File: config.mk
export PLATFORM = asap7
export DESIGN_NAME = mem_arbiter
export DESIGN_NICKNAME = d
export VERILOG_FILES = /design/src/rtl/mem_arbiter.sv
export SDC_FILE = /design/constraint.sdc
export NUM_CORES = 1
export LEC_CHECK = 0
export BUFFER_PORTS_ARGS = -buffer_cell BUFx4_ASAP7_75t_R
export CORE_AREA = 1 1 23.8 24
export CORNER = TC
export DETAILED_ROUTE_END_ITERATION = 8
export DIE_AREA = 0 0 24.8 25
export PLACE_DENSITY = 0.63
export SETUP_SLACK_MARGIN = 10.0
export SLEW_MARGIN = 20
export SYNTH_ARGS = -nofsm -noshare
export SYNTH_HDL_FRONTEND = slang
export SYNTH_SLANG_ARGS = --single-unit
File: constraint.sdc
# times in ps, capacitances in fF
create_clock -name clk -period 289 [get_ports clk]
set_input_delay 0 -clock clk [delete_from_list [all_inputs] [get_ports clk]]
set_output_delay 0 -clock clk [all_outputs]
set_load 2 [all_outputs]
File: src/rtl/mem_arbiter.sv
// mem_arbiter: shares one memory port between the I-cache and the D-cache.
// A single request is latched at a time, issued to memory and its response
// is steered back to the owning cache. Simultaneous requests alternate
// round-robin. Saturating grant counters support stall analysis.
//
// Request/response contract: a cache raises its request level (i_read,
// d_read, d_write) and holds it, with address and data stable, until it
// sees its one-cycle x_resp pulse. It must drop the level in the cycle
// after x_resp (RELEASE). The arbiter samples requests only in IDLE, so a
// level still high in RELEASE is never re-granted. Memory sees a command
// level (mem_read / mem_write) held until it pulses mem_resp.
module mem_arbiter #(
    parameter int LINE_W = 128,
    parameter int ADDR_W = 16,
    parameter int CNT_W  = 16
) (
    input  logic              clk,
    input  logic              rst_n,
    // instruction-cache side
    input  logic              i_read,
    input  logic [ADDR_W-1:0] i_addr,
    output logic [LINE_W-1:0] i_rdata,
    output logic              i_resp,
    // data-cache side
    input  logic              d_read,
    input  logic              d_write,
    input  logic [ADDR_W-1:0] d_addr,
    input  logic [LINE_W-1:0] d_wdata,
    output logic [LINE_W-1:0] d_rdata,
    output logic              d_resp,
    // physical memory port
    output logic              mem_read,
    output logic              mem_write,
    output logic [ADDR_W-1:0] mem_addr,
    output logic [LINE_W-1:0] mem_wdata,
    input  logic [LINE_W-1:0] mem_rdata,
    input  logic              mem_resp,
    // status
    output logic              busy,
    output logic [CNT_W-1:0]  i_grants,
    output logic [CNT_W-1:0]  d_grants
);

    typedef enum logic [1:0] {
        IDLE    = 2'd0,
        SERVE_I = 2'd1,
        SERVE_D = 2'd2,
        RELEASE = 2'd3
    } state_t;

    // Which side won the most recent grant; used to break ties.
    localparam logic SIDE_I = 1'b0;
    localparam logic SIDE_D = 1'b1;

    // FSM state is kept in a plainly named register so checkers can bind to it.
    state_t state;
    state_t state_next;

    logic              last_grant;
    logic [ADDR_W-1:0] cmd_addr;
    logic [LINE_W-1:0] cmd_wdata;
    logic              cmd_write;
    logic [CNT_W-1:0]  i_cnt;
    logic [CNT_W-1:0]  d_cnt;

    logic i_pend;
    logic d_pend;
    logic grant_i;
    logic grant_d;

    assign i_pend = i_read;
    assign d_pend = d_read | d_write;

    // Arbitration: only in IDLE; a tie goes to the side that did not win last.
    always_comb begin
        grant_i = 1'b0;
        grant_d = 1'b0;
        if (state == IDLE) begin
            if (i_pend && d_pend) begin
                if (last_grant == SIDE_D) begin
                    grant_i = 1'b1;
                end else begin
                    grant_d = 1'b1;
                end
            end else begin
                grant_i = i_pend;
                grant_d = d_pend;
            end
        end
    end

    // State register; reset drops any in-flight transaction immediately.
    always_ff @(posedge clk or negedge rst_n) begin
        if (!rst_n) begin
            state <= IDLE;
        end else begin
            state <= state_next;
        end
    end

    // Next-state logic: grant -> serve until mem_resp -> one release cycle.
    always_comb begin
        state_next = state;
        unique case (state)
            IDLE: begin
                if (grant_i) begin
                    state_next = SERVE_I;
                end else if (grant_d) begin
                    state_next = SERVE_D;
                end
            end
            SERVE_I, SERVE_D: begin
                if (mem_resp) begin
                    state_next = RELEASE;
                end
            end
            RELEASE: begin
                state_next = IDLE;
            end
            default: begin
                state_next = IDLE;
            end
        endcase
    end

    // Output logic: commands only while serving; resp is combinational on mem_resp.
    always_comb begin
        mem_read  = 1'b0;
        mem_write = 1'b0;
        i_resp    = 1'b0;
        d_resp    = 1'b0;
        busy      = (state != IDLE);
        unique case (state)
            SERVE_I: begin
                mem_read  = ~cmd_write;
                mem_write = cmd_write;
                i_resp    = mem_resp;
            end
            SERVE_D: begin
                mem_read  = ~cmd_write;
                mem_write = cmd_write;
                d_resp    = mem_resp;
            end
            default: begin
                mem_read  = 1'b0;
                mem_write = 1'b0;
            end
        endcase
    end

    // Command registers: captured on the grant edge, held until the next grant.
    always_ff @(posedge clk or negedge rst_n) begin
        if (!rst_n) begin
            cmd_addr  <= '0;
            cmd_wdata <= '0;
            cmd_write <= 1'b0;
        end else if (grant_i) begin
            cmd_addr  <= i_addr;
            cmd_write <= 1'b0;
        end else if (grant_d) begin
            cmd_addr  <= d_addr;
            cmd_wdata <= d_wdata;
            // write-back wins when the D-cache raises both
            cmd_write <= d_write;
        end
    end

    // Round-robin history; reset to D so the first tie is granted to I.
    always_ff @(posedge clk or negedge rst_n) begin
        if (!rst_n) begin
            last_grant <= SIDE_D;
        end else if (grant_i) begin
            last_grant <= SIDE_I;
        end else if (grant_d) begin
            last_grant <= SIDE_D;
        end
    end

    // Grant counters: bump on the grant edge only, saturating at all-ones.
    always_ff @(posedge clk or negedge rst_n) begin
        if (!rst_n) begin
            i_cnt <= '0;
            d_cnt <= '0;
        end else begin
            if (grant_i && (i_cnt != {CNT_W{1'b1}})) begin
                i_cnt <= i_cnt + CNT_W'(1);
            end
            if (grant_d && (d_cnt != {CNT_W{1'b1}})) begin
                d_cnt <= d_cnt + CNT_W'(1);
            end
        end
    end

    assign mem_addr  = cmd_addr;
    assign mem_wdata = cmd_wdata;
    assign i_rdata   = mem_rdata;
    assign d_rdata   = mem_rdata;
    assign i_grants  = i_cnt;
    assign d_grants  = d_cnt;

endmodule

==> results of run 1 <==
==> synthesized netlist by cell type, types with 4 or more instances <==
master                     n
OR4x1_ASAP7_75t_R         15
AND2x2_ASAP7_75t_R       132
BUFx2_ASAP7_75t_R        289
AO21x1_ASAP7_75t_R       132
OR3x1_ASAP7_75t_R         12
OR2x2_ASAP7_75t_R          4
AOI21x1_ASAP7_75t_R        4
AO221x1_ASAP7_75t_R       16
DFFASRHQNx1_ASAP7_75t_R  180
NOR2x1_ASAP7_75t_R        26
AND3x1_ASAP7_75t_R         5
INVx1_ASAP7_75t_R        183
OA21x2_ASAP7_75t_R         7
XNOR2x2_ASAP7_75t_R       20
NAND2x1_ASAP7_75t_R        5
==> logic make-up (layout without fill, tap and decap cells) <==
group | count (synthesis) | in the layout | synth area share
buffers and inverters | 477 | 1227 | 0.217
AND/OR/NAND/NOR | 207 | 207 | 0.138
flip-flops | 180 | 180 | 0.502
AO/OA/AOI/OAI | 164 | 164 | 0.115
XOR/XNOR | 23 | 23 | 0.0274
other | 1 | 180 | 0.000322
==> where the power goes <==
part | internal [W] | leakage [nW] | switching [W]
sequential | 0.00116 | 30.7 | 0.000133
combinational | 0.00128 | 154 | 0.00101
clock | 0.000482 | 10.7 | 0.000305
==> state kept, by name, summed over array words and instances, names as in the netlist <==
| name | count |
|---|---|
| cmd_write | 1 |
| d_grants | 16 |
| i_grants | 16 |
| last_grant | 1 |
| mem_addr | 16 |
| mem_wdata | 128 |
| state | 2 |
==> layer usage <==
layer,share of wire,wire (um)
M4,0.15,680
M2,0.31,1420
M5,0.076,351
M3,0.44,2050
M6,0.026,122
M7,0,0
==> timing repair <==
item                                    in CTS  in global routing
setup buffers                                4                 15
endpoints found under the hold margin      237                154
endpoints found under the setup margin      19                138
pin swaps                                    9                 31
hold buffers                               309                284
cloned                                       0                 10
==> worst paths after layout <==
| check | cells after the start | from | end |
|---|---|---|---|
| min | 0 | mem_rdata[108] | i_rdata[108] |
| max reg2reg | 7 | state[0] | d_grants[4] |
| max in group asynchronous | 10 | rst_n | d_grants[13] |
| min in group asynchronous | 8 | rst_n | d_grants[0] |
| min reg2reg | 1 | i_grants[15] | i_grants[15] |
| max | 7 | state[0] | d_grants[4] |
==> worst max-delay path, delay by kind of cell (launching register included) <==
family          cells  cell delay, ps
compound gates      2              64
simple gates        3              92
flops               1              58
buf+inv             2              46
==> cells in the final DEF, fill, tap and decap left out, drive strengths merged, types with 12 or more instances in the layout <==
| cell | instances |
|---|---|
| AND2 | 132 |
| AO21 | 132 |
| AO221 | 16 |
| BUF | 1037 |
| DFFASRHQN | 180 |
| INV | 190 |
| NOR2 | 26 |
| OR3 | 12 |
| OR4 | 15 |
| TIEHI | 180 |
| XNOR2 | 23 |
==> per-stage QoR <==
step / instance area, um^2 / cells / hold WS (ps) / total power (W)
after floorplan: 145 / 1231 / -26.7 / 0.00250
after global placement: 169 / 1503 / 0.0597 / 0.00323
after detailed placement: 169 / 1503 / 0.0597 / 0.00324
after CTS: 199 / 1847 / -60.0 / 0.00414
after global routing: 225 / 2149 / 0.0711 / 0.00451
final: 225 / 2149 / 0.0435 / 0.00437
==> area by class of cell <==
| class | instances | area share |
|---|---|---|
| clock buffers | 25 | 0.0291 |
| multi-input cells | 394 | 0.180 |
| inverters | 184 | 0.0358 |
| tie cells | 180 | 0.0350 |
| well taps | 168 | 0.0218 |
| flip-flops and latches | 180 | 0.303 |
| clock inverters | 6 | 0.00220 |
| repair buffers | 1012 | 0.393 |
==> reports/results.tsv, run 1 <==
stage	metric	value	unit
job	cap_viol_max_count	0	
drt	dr.pass1.iters	4	
drt	num_vias	12886	
synthesis	synth_seq_area_share	0.502	
sta	fin_setup_tns	0	ps
grt	globalRouteOverflowTotal	0	
sta	setup_viol	0	
floorplanning	boundaryPins	731	
floorplanning	initial_standard_cell_utilization_of_the_core	0.264	
setup_path	cp.arrival	348	ps
cts	cts.clk_slew.worst_paths	13	ps
synthesis	synthTopCellsByArea	DFFASRHQNx1_ASAP7_75t_R (50%), BUFx2_ASAP7_75t_R (15%), AND2x2_ASAP7_75t_R (8.5%)	
grt	grt_pass1_vias	10667	
setup_path	critical_path_required	350	ps
grt	grt_util_all_layers	0.0734	
setup_path	critical_path.cell_chain	AND2x2 -> OA211x2 -> BUFx3 -> BUFx3 -> AND5x1 -> AO21x1 -> AND2x2	
synthesis	netlist.top_cell.by_area	DFFASRHQNx1_ASAP7_75t_R	
cts	tritoncts_clock_tree	built	
floorplanning	coreArea	516	um^2
placement	port_buffers	346	
synthesis	synth.cell_area	136	um^2
setup_path	critPathCaptureType	register	
floorplanning	core.rowCount	84	
sta	finalWorstSetupSlack	1.36	ps
finish	register_area	68.2	um^2
grt	grt_first_pass_wirelength	5700	um
synthesis	syn-instance-count	1052	
finish	area_growth_syn_to_layout	65.5	%
floorplanning	die-area	620	um^2
power_and_ir_drop	power.ir.vdd_worst	5.59	mV
hold_path	worstHoldPathType	in2out	
finish	num_antenna_cells	0	
synthesis	ys_types	28	
synthesis	asyncSetResetFlopFracSynth	1.00	
power_and_ir_drop	powerDensity	19400	mW/mm^2
setup_path	biggest_fanout_along_the_worst_timing_path	5	
sta	maxSlewHeadroom	0.744	
drt	route.detailed.wl_per_inst	2.15	um
sta	hold_violations	0	
cts	clk-insertion-delay-late	88	ps
grt	m2_usage	0.150	
placement	gpl_wtd_cong	0.562	
cts	cts_htree_levels	4	
drt	drt_first_iter_violations	237	
cts	cts_buffers	17	
drt	drc_errors	0	
synthesis	yosys_warnings	1	
finish	area_of_the_multi_input_gates	40.5	um^2
cts	clk_path_buf_depth	2	
sta	skew	13.4	ps
sta	period_share	0.995	
sta	finalMaxSlewViolations	0	
drt	drt-total-wl	4630	um
finish	layout.nets	2263	
cts	clkSinkCount	180	
setup_path	regToRegSetupSlack	1	ps
synthesis	postSynth.topFlopCell	DFFASRHQNx1_ASAP7_75t_R	
cts	cell_at_the_root_of_the_clock_tree	BUFx8_ASAP7_75t_R	
placement	dp_slack	1.65	ps
drt	avgViaCountPerCell	6.00	
setup_path	longest_individual_stage_delay_on_the_worst_path	58	ps
sta	maximum_clock_frequency	3480	MHz
setup_path	crit_type	reg2reg	
finish	drive_gt1_frac	0.617	
floorplanning	die_height	25	um
sta	grt_setup_unrepaired	true	
synthesis	synth.top_cell.area_share	0.502	
grt	busiest_layer	M2	
power_and_ir_drop	total_leakage_power	196	nW
run_status	run_status	finished clean	
setup_path	worst_setup_path_start_kind	register	
finish	final_core_utilization	0.437	
finish	n_fill_cell	2065	
sta	tightest_slew	81.8	ps
drt	detail_route_antenna_nets	0	
sta	period_minus_slack	288	ps
synthesis	synth-seq-cells	180	
setup_path	crit_path_top_delay_cell	DFFASRHQNx1_ASAP7_75t_R	
placement	dp_hpwl	2730	um
synthesis	avgSynthCellArea	0.129	um^2
floorplanning	chipWidth	24.8	um
grt	gr-usage-m3	0.127	
grt	grtUsagem4	0.0447	
grt	largest_net_degree_at_the_start_of_global_routing	75	
Power figures use the tool's default switching activity.
==> run 2, diff against run 1 <==
Settings changed: PLACE_DENSITY 0.63 to default.
==> reports/results.tsv, run 2 (same netlist as run 1, synthesis figures left out) <==
stage	metric	value	unit	change
run_status	run_status	finished clean		unchanged
sta	maximum_clock_frequency	3560	MHz	was 3480 MHz
hold_path	worstHoldPathType	in2out		unchanged
drt	drt-total-wl	4380	um	was 4630 um
setup_path	critical_path.cell_chain	BUFx3 -> OAI21x1 -> AND3x2 -> OR2x2 -> BUFx10 -> NOR2x1 -> AO221x1		was AND2x2 -> OA211x2 -> BUFx3 -> BUFx3 -> AND5x1 -> AO21x1 -> AND2x2
setup_path	critPathCaptureType	register		unchanged
sta	hold_violations	0		unchanged
placement	dp_slack	3.25	ps	was 1.65 ps
setup_path	critical_path_required	361	ps	was 350 ps
finish	area_growth_syn_to_layout	60.9	%	was 65.5%
finish	drive_gt1_frac	0.604		was 0.617
finish	layout.nets	2198		was 2263
drt	num_vias	12385		was 12886
drt	drt_first_iter_violations	198		was 237
setup_path	biggest_fanout_along_the_worst_timing_path	16		was 5
cts	cts_buffers	17		unchanged
setup_path	path_delay_family	simple AND/OR/NAND/NOR gates		unchanged
drt	dr.pass1.iters	4		unchanged
sta	finalMaxSlewViolations	0		unchanged
setup_path	longest_individual_stage_delay_on_the_worst_path	72	ps	was 58 ps
setup_path	cp.arrival	352	ps	was 348 ps
sta	final.hold.worst_slack	0.0428	ps	was 0.0435 ps
sta	finalWorstSetupSlack	8.34	ps	was 1.36 ps
floorplanning	coreArea	516	um^2	unchanged
power_and_ir_drop	seq_power_share	0.300		was 0.296
power_and_ir_drop	power.ir.vdd_worst	5.19	mV	was 5.59 mV
power_and_ir_drop	comb_power_share	0.519		was 0.524
sta	setup_viol	0		unchanged
grt	busiest_layer	M2		unchanged
grt	largest_net_degree_at_the_start_of_global_routing	65		was 75
cts	clk_path_buf_depth	2		unchanged
finish	most-common-layout-cells	BUFx2_ASAP7_75t_R (526), BUFx4_ASAP7_75t_R (345), INVx1_ASAP7_75t_R (183)		was BUFx2_ASAP7_75t_R (586), BUFx4_ASAP7_75t_R (346), INVx1_ASAP7_75t_R (183)
placement	dp.cells	1504		was 1503
sta	fin_setup_tns	0	ps	unchanged
grt	grt_util_all_layers	0.0729		was 0.0734
sta	skew	7.09	ps	was 13.4 ps
setup_path	worst_setup_path_start_kind	register		unchanged
floorplanning	initial_standard_cell_utilization_of_the_core	0.264		unchanged
cts	clk-insertion-delay-late	83	ps	was 88 ps
cts	cts_htree_levels	4		unchanged
cts	cell_at_the_root_of_the_clock_tree	BUFx8_ASAP7_75t_R		unchanged
power_and_ir_drop	internal_power	0.00287	W	was 0.00292 W
sta	period_minus_slack	281	ps	was 288 ps
cts	clkSinkCount	180		unchanged
finish	mostFrequentLayoutCell	BUFx2_ASAP7_75t_R		unchanged
floorplanning	die-area	620	um^2	unchanged
drt	drc_errors	0		unchanged
grt	grt_pass1_vias	10736		was 10667
grt	gr-usage-m3	0.127		about the same
placement	dp_hpwl	2720	um	was 2730 um
job	cap_viol_max_count	0		unchanged
power_and_ir_drop	switching_share	0.333		was 0.332
finish	num_antenna_cells	0		unchanged
finish	instances_no_fill	2084		was 2149
drt	detail_route_antenna_nets	0		unchanged
drt	avgViaCountPerCell	5.94		was 6.00
placement	port_buffers	346		unchanged
floorplanning	die_height	25	um	unchanged
floorplanning	boundaryPins	731		unchanged
floorplanning	core.rowCount	84		unchanged
sta	grt_setup_unrepaired	true		unchanged
setup_path	worstPathBufferInverterCount	2		unchanged
grt	globalRouteOverflowTotal	0		unchanged
setup_path	crit_type	reg2reg		unchanged
cts	tritoncts_clock_tree	built		unchanged
power_and_ir_drop	clk_network_pwr_share	0.181		was 0.180
grt	grtUsagem4	0.0458		was 0.0447
sta	period_share	0.971		was 0.995
placement	gpl_wtd_cong	0.567		was 0.562
setup_path	crit_path_top_delay_cell	DFFASRHQNx1_ASAP7_75t_R		unchanged
drt	route.detailed.wl_per_inst	2.10	um	was 2.15 um
grt	grt_first_pass_wirelength	5680	um	was 5700 um
sta	maxSlewHeadroom	0.406		was 0.744
power_and_ir_drop	powerDensity	19700	mW/mm^2	was 19400 mW/mm^2
grt	m2_usage	0.146		was 0.150
power_and_ir_drop	total_leakage_power	188	nW	was 196 nW
finish	number_of_flip_flops_under_the_largest_register_name	128		unchanged
power_and_ir_drop	power_switching	0.00144	W	was 0.00145 W
sta	tightest_slew	190	ps	was 81.8 ps
floorplanning	chipWidth	24.8	um	unchanged
cts	cts.clk_slew.worst_paths	14	ps	was 13 ps
run 2: what timing repair did:
action                                  in CTS  in global routing
endpoints found under the setup margin      63                 96
cloned                                       0                  9
setup buffers                                4                 10
pin swaps                                    2                 10
hold buffers                               309                218
hold endpoints to repair                   281                123
run 2: layout make-up:
type                    instances  area [um^2]
clock buffers                  22         6.18
clock inverters                 9        0.860
fillers                      2116          297
well taps                     168         4.90
inverters                     184         8.08
multi-input cells             394         39.5
tie cells                     180         7.87
flip-flops and latches        180         68.2
repair buffers                947         83.2
run 2: layer usage:
layer,routed length [um],share of wire,up-vias
M4,650,0.15,400
M6,137,0.031,6
M7,0,0,-
M2,1380,0.31,6370
M1,-,-,4468
M3,1920,0.44,923
M5,291,0.066,218
run 2: per-stage QoR:
step / utilization / instance area, um^2 / total power [W]
finish: 0.424 / 219 / 0.00431
global route: 0.424 / 219 / 0.00446
CTS: 0.385 / 199 / 0.00413
detailed placement: 0.327 / 168 / 0.00324
global placement: 0.327 / 168 / 0.00323
floorplan: - / 145 / 0.00250
run 2: final timing paths:
kind | from | to | slack (ps) | depth (start not counted)
setup reg to reg | last_grant | mem_addr[10] | 8 | 7
setup / recovery | last_grant | mem_addr[10] | 8 | 7
max in group asynchronous | rst_n | mem_wdata[3] | 162 | 8
hold / removal | mem_rdata[67] | i_rdata[67] | 0.04 | 0
hold reg to reg | i_grants[15] | i_grants[15] | 60 | 1
min in group asynchronous | rst_n | mem_wdata[24] | 10 | 6
run 2: power groups by stage:
stage          logic, W  registers, W  clock network (W)
2_1_floorplan   0.00120       0.00130                  0
3_3_place_gp    0.00193       0.00130                  0
3_5_place_dp    0.00194       0.00130                  0
4_1_cts         0.00205       0.00129           0.000797
5_1_grt         0.00233       0.00131           0.000819
6_report        0.00223       0.00129           0.000781
run 2: worst reg2reg max path: stages, from the launching register on:
cell and delay (ps):
DFFASRHQNx1_ASAP7_75t_R 72, BUFx3_ASAP7_75t_R 31, OAI21x1_ASAP7_75t_R 10, AND3x2_ASAP7_75t_R 41
OR2x2_ASAP7_75t_R 26, BUFx10_ASAP7_75t_R 27, NOR2x1_ASAP7_75t_R 28, AO221x1_ASAP7_75t_R 35
==> run 3, diff against run 2 <==
Settings changed: PLACE_DENSITY from default to 0.66.
==> reports/results.tsv, run 3 (same netlist as run 1, synthesis figures left out) <==
stage	metric	value	unit	change
hold_path	worstHoldPathType	in2out		unchanged
placement	gpl_wtd_cong	0.569		was 0.567
grt	globalRouteOverflowTotal	0		unchanged
cts	tritoncts_clock_tree	built		unchanged
drt	route.detailed.wl_per_inst	2.20	um	was 2.10 um
drt	dr_wl_m3	2070	um	was 1920 um
finish	number_of_flip_flops_under_the_largest_register_name	128		unchanged
sta	maximum_clock_frequency	3350	MHz	was 3560 MHz
sta	tightest_slew	163	ps	was 190 ps
run_status	run_status	finished with violations		was finished clean
finish	mostFrequentLayoutCell	BUFx2_ASAP7_75t_R		unchanged
sta	finalWorstSetupSlack	-9.76	ps	was 8.34 ps
sta	skew	19.8	ps	was 7.09 ps
floorplanning	die-area	620	um^2	unchanged
drt	drt-total-wl	4660	um	was 4380 um
sta	maxSlewHeadroom	0.492		was 0.406
sta	setup_viol	23		was 0
grt	grt_util_all_layers	0.0745		was 0.0729
drt	dr.pass1.iters	6		was 4
sta	period_share	1.03		was 0.971
sta	fin_setup_tns	-60.9	ps	was 0 ps
grt	grt_first_pass_wirelength	5810	um	was 5680 um
floorplanning	chipWidth	24.8	um	unchanged
power_and_ir_drop	power.ir.vdd_worst	4.75	mV	was 5.19 mV
grt	grt_pass1_vias	10967		was 10736
job	cap_viol_max_count	0		unchanged
finish	area_growth_syn_to_layout	64.4	%	was 60.9%
finish	layout.nets	2229		was 2198
run_status	violated_checks	negative setup slack		
finish	n_fill_cell	1991		was 2116
finish	drive_gt1_frac	0.611		was 0.604
sta	grt_setup_unrepaired	true		unchanged
finish	num_antenna_cells	0		unchanged
setup_path	cp.arrival	375	ps	was 352 ps
power_and_ir_drop	powerDensity	19600	mW/mm^2	was 19700 mW/mm^2
sta	finalMaxSlewViolations	0		unchanged
cts	cell_at_the_root_of_the_clock_tree	BUFx8_ASAP7_75t_R		unchanged
setup_path	biggest_fanout_along_the_worst_timing_path	7		was 16
power_and_ir_drop	total_leakage_power	194	nW	was 188 nW
floorplanning	boundaryPins	731		unchanged
floorplanning	core.rowCount	84		unchanged
setup_path	crit_type	reg2reg		unchanged
drt	drt_first_iter_violations	265		was 198
cts	cts_htree_levels	4		unchanged
drt	detail_route_antenna_nets	0		unchanged
drt	drc_errors	0		unchanged
drt	detailroute.wirelength.m4	682	um	was 650 um
cts	cts_buffers	17		unchanged
setup_path	worst_setup_path_start_kind	register		unchanged
cts	clk_path_buf_depth	2		unchanged
placement	port_buffers	346		unchanged
grt	largest_net_degree_at_the_start_of_global_routing	64		was 65
placement	dp_hpwl	2720	um	about the same
drt	num_vias	12888		was 12385
finish	most-common-layout-cells	BUFx2_ASAP7_75t_R (549), BUFx4_ASAP7_75t_R (346), INVx1_ASAP7_75t_R (183)		was BUFx2_ASAP7_75t_R (526), BUFx4_ASAP7_75t_R (345), INVx1_ASAP7_75t_R (183)
setup_path	critical_path_required	365	ps	was 361 ps
sta	final.hold.worst_slack	0.0473	ps	was 0.0428 ps
cts	clkSinkCount	180		unchanged
placement	dp.cells	1506		was 1504
drt	wl_m2	1360	um	was 1380 um
finish	instances_no_fill	2115		was 2084
cts	clk-insertion-delay-late	92	ps	was 83 ps
setup_path	critPathCaptureType	register		unchanged
sta	period_minus_slack	299	ps	was 281 ps
floorplanning	coreArea	516	um^2	unchanged
floorplanning	die_height	25	um	unchanged
drt	avgViaCountPerCell	6.09		was 5.94
floorplanning	initial_standard_cell_utilization_of_the_core	0.264		unchanged
sta	hold_violations	0		unchanged
cts	cts.clk_slew.worst_paths	15	ps	was 14 ps
placement	dp_slack	-2.17	ps	was 3.25 ps
-- run 3: cell count changes in the layout (fill, tap and decap cells not counted), moves of 2 or more --
cell,previous run,this run
BUFx4f_ASAP7_75t_R,1,6
INVx5_ASAP7_75t_R,3,1
NAND2x2_ASAP7_75t_R,0,2
AND2x2_ASAP7_75t_R,121,86
BUFx10_ASAP7_75t_R,1,4
AND2x4_ASAP7_75t_R,11,46
BUFx3_ASAP7_75t_R,49,54
BUFx6f_ASAP7_75t_R,13,11
NAND2x1_ASAP7_75t_R,5,3
BUFx2_ASAP7_75t_R,526,549
INVx6_ASAP7_75t_R,2,0
-- run 3: path summary, 6_finish.rpt --
check	start	endpoint	slack, ps	cells after the start
max in group asynchronous	rst_n	mem_addr[9]	156	8
max reg2reg	state[0]	i_grants[9]	-10	9
min in group asynchronous	rst_n	mem_wdata[8]	17	6
max	state[0]	i_grants[9]	-10	9
min	mem_rdata[64]	d_rdata[64]	0.05	0
min reg2reg	i_grants[15]	i_grants[15]	61	1
-- run 3: area by class of cell --
type,instances,area [um^2],area share
clock buffer,25,6.59,0.0295
timing repair buffer,978,85.6,0.383
multi-input combinational,394,41.8,0.187
tie,180,7.87,0.0352
clock inverter,6,0.481,0.00215
tap,168,4.90,0.0219
inverter,184,8.09,0.0362
sequential,180,68.2,0.305
-- run 3: critical path, stage by stage (launching register included) --
cell,delay (ps)
DFFASRHQNx1_ASAP7_75t_R,59
AND2x2_ASAP7_75t_R,27
BUFx3_ASAP7_75t_R,20
BUFx6f_ASAP7_75t_R,16
INVx4_ASAP7_75t_R,6
OR4x1_ASAP7_75t_R,40
AO21x2_ASAP7_75t_R,38
BUFx3_ASAP7_75t_R,24
NOR3x1_ASAP7_75t_R,14
XNOR2x2_ASAP7_75t_R,36
-- run 3: where the power goes --
group          internal, W  switching (W)  leakage [nW]  total, W
combinational      0.00127        0.00102           153   0.00229
sequential         0.00116       0.000133          30.7   0.00129
clock             0.000486       0.000304          10.7  0.000790
total              0.00292        0.00145           194   0.00437
-- run 3: what timing repair did --
item,in CTS,in global routing
gates cloned,0,8
pin swaps,4,40
hold endpoints to repair,300,144
setup endpoints to repair,11,128
hold buffers,310,242
setup buffers,5,17
-- run 3: layer usage --
layer | track usage | share of wire | vias up
M1 | - | - | 4531
M2 | 0.146 | 0.29 | 6544
M3 | 0.129 | 0.44 | 1109
M4 | 0.0449 | 0.15 | 457
M5 | 0.0345 | 0.082 | 229
M6 | 0.0305 | 0.033 | 18
M7 | 0 | 0.0013 | -
-- run 3: per-stage QoR --
step           cell area [um^2]  utilization  power (W)
6_report                    224        0.434    0.00437
5_1_grt                     224        0.434    0.00451
2_1_floorplan               145            -    0.00250
3_3_place_gp                168        0.326    0.00321
3_5_place_dp                168        0.326    0.00322
4_1_cts                     199        0.385    0.00410
